$ cat src/rtl/regfile_wb_scheduler_pkg.sv
// Shared constants and helpers for the register-file writeback scheduler.
// Covers the writeback path encodings, the register-file geometry and one-hot decoding.
package regfile_wb_scheduler_pkg;

  localparam int   WORD_SIZE = 16;
  localparam int   NUM_REGS  = 4;
  localparam int   ADDR_W    = 2;
  localparam logic PATH_ALU  = 1'b0;
  localparam logic PATH_MEM  = 1'b1;

  // One-hot register mask, all-zero when en is low.
  function automatic logic [NUM_REGS-1:0] reg_onehot(input logic [ADDR_W-1:0] idx, input logic en);
    logic [NUM_REGS-1:0] mask;
    mask = {NUM_REGS{1'b0}};
    mask[idx] = en;
    return mask;
  endfunction

endpackage

$ cat src/rtl/regfile_wb_scheduler_wb_rr_arbiter.sv
// Two-way writeback arbiter: A is the ALU path, B is the memory path.
// FAIR=1 alternates under contention; FAIR=0 always favours the memory path.
module wb_rr_arbiter
  import regfile_wb_scheduler_pkg::*;
#(
  parameter int FAIR = 1
) (
  input  logic clk,
  input  logic reset_n,
  input  logic req_a,
  input  logic req_b,
  output logic grant_a,
  output logic grant_b
);

  logic last_grant_r;

  // Grant decode; under contention the path that did not win last time goes first.
  always_comb begin
    grant_a = 1'b0;
    grant_b = 1'b0;
    case ({req_a, req_b})
      2'b10: grant_a = 1'b1;
      2'b01: grant_b = 1'b1;
      2'b11: begin
        if (FAIR != 0) begin
          grant_a = (last_grant_r == PATH_MEM);
          grant_b = (last_grant_r == PATH_ALU);
        end else begin
          grant_b = 1'b1;
        end
      end
      default: begin
        grant_a = 1'b0;
        grant_b = 1'b0;
      end
    endcase
  end

  // Remember the most recent winner.
  always_ff @(posedge clk or negedge reset_n) begin
    if (!reset_n) begin
      last_grant_r <= PATH_ALU;
    end else if (grant_a || grant_b) begin
      last_grant_r <= grant_b ? PATH_MEM : PATH_ALU;
    end else begin
      last_grant_r <= last_grant_r;
    end
  end

endmodule

$ cat src/rtl/regfile_wb_scheduler.sv
// Write-port scheduler and hazard scoreboard for the register file.
// ALU and memory writebacks share one write port; pending destinations stall RAW/WAW issue.
module regfile_wb_scheduler
  import regfile_wb_scheduler_pkg::*;
#(
  parameter int DATA_W   = WORD_SIZE,
  parameter int NUM_REGS = regfile_wb_scheduler_pkg::NUM_REGS,
  parameter int ADDR_W   = regfile_wb_scheduler_pkg::ADDR_W,
  parameter int FAIR     = 1
) (
  input  logic              clk,
  input  logic              reset_n,
  input  logic              issue_valid,
  input  logic [ADDR_W-1:0] issue_src1,
  input  logic [ADDR_W-1:0] issue_src2,
  input  logic              issue_use_src1,
  input  logic              issue_use_src2,
  input  logic              issue_writes,
  input  logic [ADDR_W-1:0] issue_dest,
  input  logic              issue_path,
  output logic              issue_stall,
  input  logic              wba_valid,
  input  logic [ADDR_W-1:0] wba_reg,
  input  logic [DATA_W-1:0] wba_data,
  output logic              wba_ready,
  input  logic              wbb_valid,
  input  logic [ADDR_W-1:0] wbb_reg,
  input  logic [DATA_W-1:0] wbb_data,
  output logic              wbb_ready,
  output logic              rf_write_en,
  output logic [ADDR_W-1:0] rf_write_reg,
  output logic [DATA_W-1:0] rf_write_data,
  output logic              wb_error
);

  logic [NUM_REGS-1:0] pending_r;
  logic [NUM_REGS-1:0] owner_r;
  logic [NUM_REGS-1:0] busy_s;
  logic [NUM_REGS-1:0] set_mask_s;
  logic [NUM_REGS-1:0] clr_mask_s;
  logic                issue_accept_s;
  logic                wb_fire_s;
  logic                wb_path_s;
  logic                wb_owned_s;
  logic [ADDR_W-1:0]   wb_reg_s;
  logic [DATA_W-1:0]   wb_data_s;

  wb_rr_arbiter #(.FAIR(FAIR)) u_arb (
    .clk     (clk),
    .reset_n (reset_n),
    .req_a   (wba_valid),
    .req_b   (wbb_valid),
    .grant_a (wba_ready),
    .grant_b (wbb_ready)
  );

  // A register is busy while pending or while its final write is still on the port.
  always_comb begin
    busy_s = {NUM_REGS{1'b0}};
    for (int r = 0; r < NUM_REGS; r++) begin
      busy_s[r] = pending_r[r] | (rf_write_en & (rf_write_reg == ADDR_W'(r)));
    end
  end

  assign issue_stall = issue_valid & ((issue_use_src1 & busy_s[issue_src1])
                                    | (issue_use_src2 & busy_s[issue_src2])
                                    | (issue_writes & pending_r[issue_dest]));
  assign issue_accept_s = issue_valid & ~issue_stall & issue_writes;

  assign wb_fire_s  = wba_ready | wbb_ready;
  assign wb_path_s  = wbb_ready ? PATH_MEM : PATH_ALU;
  assign wb_reg_s   = wbb_ready ? wbb_reg : wba_reg;
  assign wb_data_s  = wbb_ready ? wbb_data : wba_data;
  assign wb_owned_s = pending_r[wb_reg_s] & (owner_r[wb_reg_s] == wb_path_s);
  assign set_mask_s = reg_onehot(issue_dest, issue_accept_s);
  assign clr_mask_s = reg_onehot(wb_reg_s, wb_fire_s & wb_owned_s);

  // Scoreboard: issue sets pending/owner, a writeback from the owning path clears it.
  always_ff @(posedge clk or negedge reset_n) begin
    if (!reset_n) begin
      pending_r <= {NUM_REGS{1'b0}};
      owner_r   <= {NUM_REGS{1'b0}};
      wb_error  <= 1'b0;
    end else begin
      pending_r <= (pending_r & ~clr_mask_s) | set_mask_s;
      owner_r   <= (owner_r & ~set_mask_s) | (set_mask_s & {NUM_REGS{issue_path}});
      wb_error  <= wb_error | (wb_fire_s & ~wb_owned_s);
    end
  end

  // Registered write port; reg/data hold their last value while idle.
  always_ff @(posedge clk or negedge reset_n) begin
    if (!reset_n) begin
      rf_write_en   <= 1'b0;
      rf_write_reg  <= {ADDR_W{1'b0}};
      rf_write_data <= {DATA_W{1'b0}};
    end else if (wb_fire_s) begin
      rf_write_en   <= 1'b1;
      rf_write_reg  <= wb_reg_s;
      rf_write_data <= wb_data_s;
    end else begin
      rf_write_en   <= 1'b0;
      rf_write_reg  <= rf_write_reg;
      rf_write_data <= rf_write_data;
    end
  end

endmodule

$ cat config.mk
export PLATFORM = ihp-sg13g2
export DESIGN_NAME = regfile_wb_scheduler
export DESIGN_NICKNAME = d
export VERILOG_FILES = /design/src/rtl/regfile_wb_scheduler_pkg.sv /design/src/rtl/regfile_wb_scheduler_wb_rr_arbiter.sv /design/src/rtl/regfile_wb_scheduler.sv
export SDC_FILE = /design/constraint.sdc
export NUM_CORES = 1
export LEC_CHECK = 0
export ABC_AREA = 1
export BUFFER_PORTS_ARGS = -buffer_cell sg13g2_buf_2
export CAP_MARGIN = 20
export CORE_MARGIN = 20
export CORE_UTILIZATION = 30
export DETAILED_ROUTE_END_ITERATION = 8
export HOLD_SLACK_MARGIN = 0.05
export PLACE_DENSITY = 0.59
export SYNTH_ARGS = -nofsm -noshare
export SYNTH_HDL_FRONTEND = slang
export SYNTH_SLANG_ARGS = --single-unit
$ cat constraint.sdc
create_clock -name clk -period 2.5 [get_ports clk]
set_input_delay 0 -clock clk [delete_from_list [all_inputs] [get_ports clk]]
set_output_delay 0 -clock clk [all_outputs]
set_load 0.05 [all_outputs]
==> results of run 1 <==
[final cells by class]
class,count,area [um^2]
flip-flops and latches,29,1421
multi-input cells,166,1395
inverters,16,87.09
clock inverters,3,16.33
repair buffers,125,1375
clock buffers,9,130.6
fillers,569,4919
[layer usage]
layer,vias to the layer above,global-route usage,share of wire
Metal4,3,0,0.022
Metal2,753,0.1402,0.53
Metal3,42,0.08760,0.45
Metal1,995,-,-
Metal5,-,0,0.00094
[worst paths after layout]
path	slack, ns	end	startpoint	cells after the start
max in group asynchronous	1.46	pending_r[0]	reset_n	5
min in group asynchronous	0.34	rf_write_data[13]	reset_n	2
setup / recovery	0.99	rf_write_data[13]	u_arb.last_grant_r	8
hold / removal	0.08	rf_write_reg[1]	wbb_reg[1]	5
setup reg to reg	0.99	rf_write_data[13]	u_arb.last_grant_r	8
hold reg to reg	0.30	wb_error	wb_error	1
[through the flow]
| stage | hold WS (ns) | utilization |
|---|---|---|
| floorplan | 0.09701 | - |
| global placement | 0.1938 | 0.3932 |
| detailed placement | 0.1969 | 0.3932 |
| CTS | 0.07719 | 0.4736 |
| global route | 0.08789 | 0.4736 |
| finish | 0.08236 | 0.4736 |
[cell families (layout without fill, tap and decap cells)]
group | count (synthesis) | in the layout | share of synthesized area
simple gates | 121 | 121 | 0.3313
compound gates | 45 | 45 | 0.1422
flops | 29 | 29 | 0.4822
buf+inv | 21 | 153 | 0.04434
[cell usage after synthesis (all sizes together)]
master  number  share of area
a21oi       21          0.065
nand4        4          0.015
dfrbpq      29           0.48
nand3b       1         0.0043
a21o         2         0.0086
inv         16          0.030
nand2       66           0.17
a22oi        2         0.0074
nand2b       2         0.0062
nor2        27          0.067
nand3       13          0.040
nor2b        4          0.014
nor3         4          0.015
o21ai       20          0.062
buf          5          0.015
[worst max-delay path: cells and delay by family (launching register included)]
kind | cells | cell delay, ns
flip-flops | 1 | 0.20
AO/OA/AOI/OAI | 1 | 0.09
buffers and inverters | 4 | 0.87
AND/OR/NAND/NOR | 3 | 0.24
[where the power goes]
part,switching (mW),total [mW],internal [mW]
logic,0.228,0.400,0.173
clock network,0.111,0.246,0.135
registers,0.0442,0.793,0.749
total,0.383,1.44,1.06
[what timing repair did]
item	in CTS	in global routing
endpoints found under the setup margin	0	0
hold buffers	37	0
endpoints found under the hold margin	26	0
setup buffers	0	0
==> metrics.md, run 1 <==
| Metric | Value |
|---|---|
| # nets final | `398` |
| Cell Area, Synth | `2947 um^2` |
| Share of layout cells above drive strength 1 | `0.2615` |
| DIE WIDTH | `139.1 um` |
| Final period util | `0.6027` |
| CTS tree | `built` |
| Worst Setup Path Type | `reg -> reg` |
| Final setup vio count | `0` |
| Placer Congestion | `0.5664` |
| Vias in the first global route | `~1900` |
| Post-synth net total | `267` |
| Htree depth | `3` |
| Post-CTS Resized | `0` |
| Core area | `9344 um^2` |
| Cell Count, Final, Fillers Out | `348` |
| Die Ht | `139.1 um` |
| FF+latch count, synth | `29` |
| Measured slew at the worst slew-check pin | `0.2645 ns` |
| Clk root buf | `buf_4` |
| Total number of vias | `around 1800` |
| Biggest regs | `rf_write_data: 16 flops, owner_r: 4 flops, pending_r: 4 flops` |
| Clk buf depth | `2` |
| Wire length on Metal3 | `3369 um` |
| Worst Setup Start Kind | `register` |
| Remaining global-route overflow | `0` |
| Largest stage delay, worst path | `0.38 ns` |
| Max Clock Skew | `0.003657 ns` |
| Final ANT Viol Nets | `0` |
| Worst setup margin | `0.9932 ns` |
| Chain of cells forming the critical path | `nand2_2 > nand2_2 > inv_1 > buf_1 > buf_1 > nor2_1 > o21ai_1 > dlygate4sd3_1` |
| Wirelength, routed | `~7500 um` |
| Synth Instances | `216` |
| Worst skew pair latency | `0.22 ns` |
| Metal4 WL post-DR | `162 um` |
| Detailed Place HPWL | `5785 um` |
| Tmin final | `1.507 ns` |
| Max-slew violation count | `0` |
| Metal2 wire length | `3923 um` |
| WP data required | `2.60 ns` |
| Avg WL per Cell | `between 20 and 25 um` |
| Initial DRC count | `75` |
| Drt pass-1 iters | `4` |
| Top reg by flops | `rf_write_data` |
| Most frequent cells in the layout | `73 x buf_2, 59 x nand2_1, 37 x dlygate4sd3_1, 29 x dfrbpq_1, 27 x nor2_1` |
| Maximum vdd drop | `0.003964 V` |
| Tapcell Cnt | `0` |
| Starting density of the core | `0.3153` |
| Cells after DPL | `299` |
| Crit path DAT | `1.61 ns` |
| Critical-path top delay cell | `dlygate4sd3_1` |
| Most common cell after layout, fill and taps aside | `buf_2` |
| Largest net degree at the start of global routing | `9` |
| Synth-to-layout area growth | `50.18%` |
| CP max FO | `8` |
| IO Pins | `74` |
| Crit end category | `register` |
| PortBufs | `73` |
| Cell Area, Placed | `3674 um^2` |
| Clk slew on worst S/H paths | `0.04 ns` |
| Result of the run | `finished clean` |
| Clk sinks | `29` |
| Ant. Diodes | `0` |
| Hold Vio Cnt, Final | `0` |
| HP Class | `in -> reg` |
| Leak | `between 300 and 400 nW` |
| Design Power | `1.439 mW` |
| Die ar. | `19350 um^2` |
| # DRC | `0` |
| Synth Warn # | `1` |
| Std cell rows | `25` |
| Post-Place Worst Slack | `roughly 1.1 ns` |
| PwrDens | `325.3 nW/um^2` |
| First-pass GRT wire length | `11820 um` |
| Drt via density | `5.152` |
| RSZ-0062 raised after global routing | `no` |
| Avg Synthesized Cell Area | `13.64 um^2` |
| Max reg flops | `16` |
| Number of CTS-inserted buffers | `9` |
| Setup TNS | `0 ns` |
| Design area | `4425 um^2` |
| Distinct cell type count after synthesis | `19` |
| GRT Overall Usage | `0.05535` |
| Max_cap viols | `0` |
| Sequential area share after synthesis | `0.4822` |
| Initial antenna violation count | `0` |
| FMAX | `663.7 MHz` |
| Relative slew slack | `0.8945` |
| Max-fanout violation count | `0` |
Power figures use the tool's default switching activity.
==> inputs of run 2 (changes only) <==
clock period = 1.55 ns   (was 2.5 ns; I/O delays follow)
==> run 2 against run 1 <==
Die area unchanged. Clock-buffer cell count unchanged. Wire length decreased by 1.3%. Via count about the same. Global-route usage decreased by 0.12 points. Hold slack got worse by 0.023 ns. Setup slack got worse by 0.76 ns. Critical path depth decreased by 1. Final area increased by 0.25%. Sequential share of layout area about the same. Critical path type unchanged.
==> metrics.md, run 2 (synthesis gave the netlist of run 1 again) <==
| Metric | Value |
|---|---|
| Result of the run | `finished clean` |
| Htree depth | `3` |
| Die ar. | `19350 um^2` |
| Drt via density | `5.126` |
| Clk sinks | `29` |
| Relative slew slack | `0.9017` |
| Worst skew pair latency | `0.22 ns` |
| Detailed Place HPWL | `5785 um` |
| # DRC | `0` |
| Worst Setup SP | `u_arb.last_grant_r` |
| Initial antenna violation count | `0` |
| Die Ht | `139.1 um` |
| Final setup vio count | `0` |
| Crit path DAT | `1.41 ns` |
| Final period util | `0.8468` |
| Metal2 wire length | `3845 um` |
| Synth-to-layout area growth | `50.55%` |
| Ant. Diodes | `0` |
| Starting density of the core | `0.3153` |
| Clk slew on worst S/H paths | `0.04 ns` |
| Clk root buf | `buf_4` |
| Measured slew at the worst slew-check pin | `0.2465 ns` |
| Setup TNS | `0 ns` |
| Biggest regs | `rf_write_data: 16 flops, owner_r: 4 flops, pending_r: 4 flops` |
| Max_cap viols | `0` |
| Max-fanout violation count | `0` |
| Hold Vio Cnt, Final | `0` |
| Tapcell Cnt | `0` |
| IO Pins | `74` |
| Largest net degree at the start of global routing | `9` |
| Crit end category | `register` |
| Number of CTS-inserted buffers | `9` |
| Most common cell after layout, fill and taps aside | `buf_2` |
| Post-Place Worst Slack | `0.2732 ns` |
| Leak | `332.1 nW` |
| Final ANT Viol Nets | `0` |
| Core area | `9344 um^2` |
| Max-slew violation count | `0` |
| Std cell rows | `25` |
| GRT Overall Usage | `0.05416` |
| Total number of vias | `1794` |
| Worst Setup Start Kind | `register` |
| DIE WIDTH | `139.1 um` |
| Wirelength, routed | `7365 um` |
| Vias in the first global route | `between 1500 and 2000` |
| Worst Hold Launch | `issue_writes` |
| Worst setup margin | `0.2374 ns` |
| Wire length on Metal3 | `3424 um` |
| CTS tree | `built` |
| Clk buf depth | `2` |
| RSZ-0062 raised after global routing | `no` |
| Max reg flops | `16` |
| Worst r2r src | `u_arb.last_grant_r` |
| Avg WL per Cell | `about 21 um` |
| WP data required | `around 1.7 ns` |
| First-pass GRT wire length | `11580 um` |
| PortBufs | `73` |
| Metal4 WL post-DR | `95 um` |
| Max Clock Skew | `0.003080 ns` |
| Most frequent cells in the layout | `74 x buf_2, 59 x nand2_1, 36 x dlygate4sd3_1, 27 x nor2_1, 27 x dfrbpq_1` |
| Initial DRC count | `76` |
| Share of layout cells above drive strength 1 | `0.2686` |
| Hold slack final | `0.05956 ns` |
| Top reg by flops | `rf_write_data` |
| Placer Congestion | `0.5672` |
| Drt pass-1 iters | `4` |
| CP max FO | `8` |
| Tmin final | `1.313 ns` |
| # nets final | `400` |
| HP Class | `in -> reg` |
| Maximum vdd drop | `around 0.0092 V` |
| FMAX | `761.9 MHz` |
| PwrDens | `around 520 nW/um^2` |
| Remaining global-route overflow | `0` |
| Worst Setup Path Type | `reg -> reg` |
| Fillers | `581` |
run 2: metrics by stage:
| stage | area (um^2) | instances | util | power [mW] |
|---|---|---|---|---|
| after global placement | 3676 | 299 | 0.3934 | 1.840 |
| after CTS | 4427 | 348 | 0.4738 | 2.337 |
| after global routing | 4436 | 350 | 0.4748 | 2.439 |
| final | 4436 | 350 | 0.4748 | 2.325 |
| after detailed placement | 3676 | 299 | 0.3934 | 1.841 |
| after floorplan | 2947 | 216 | - | 1.640 |
run 2: what timing repair did:
item	4_1_cts	5_1_grt
endpoints found under the setup margin	0	1
hold buffers	37	0
setup buffers	0	3
resized for setup	0	2
hold endpoints to repair	26	0
run 2: per-layer routing:
layer,vias to the layer above,part of all wire,GRT usage
Metal4,0,0.013,0
Metal5,-,0,0
Metal1,999,-,-
Metal2,771,0.52,0.1294
Metal3,24,0.46,0.09160
run 2: path summary, 6_finish.rpt:
path                                           to  slack, ns  cells past startpoint
worst max register to register   rf_write_data[0]       0.24                      7
worst min-delay path                   owner_r[2]       0.06                      5
min in group asynchronous       rf_write_data[13]       0.39                      2
worst min register to register           wb_error       0.28                      1
max in group asynchronous        rf_write_data[5]       0.70                      4
worst max-delay path             rf_write_data[0]       0.24                      7
run 2: power by group:
part / internal, mW / total, mW / switching, mW
combinational: 0.280 / 0.651 / 0.370
sequential: 1.21 / 1.28 / 0.0684
clock: 0.217 / 0.395 / 0.178
total: 1.71 / 2.32 / 0.616
run 2: final cells by class:
type	count	area (um^2)	share of cell area
Clock buffer	9	130.6	0.02945
Clock inverter	3	16.33	0.003681
Inverter	16	87.09	0.01963
Multi-Input combinational cell	166	1395	0.3145
Sequential cell	29	1424	0.3211
Timing Repair Buffer	127	1383	0.3117
run 2: worst max-delay path, stage by stage, from the launching register on:
cell and delay, ns:
dfrbpq_1 0.19, nand2_2 0.06, nand2_2 0.10, inv_1 0.13, buf_1 0.18, nor2_1 0.06
o21ai_1 0.09, dlygate4sd3_1 0.38
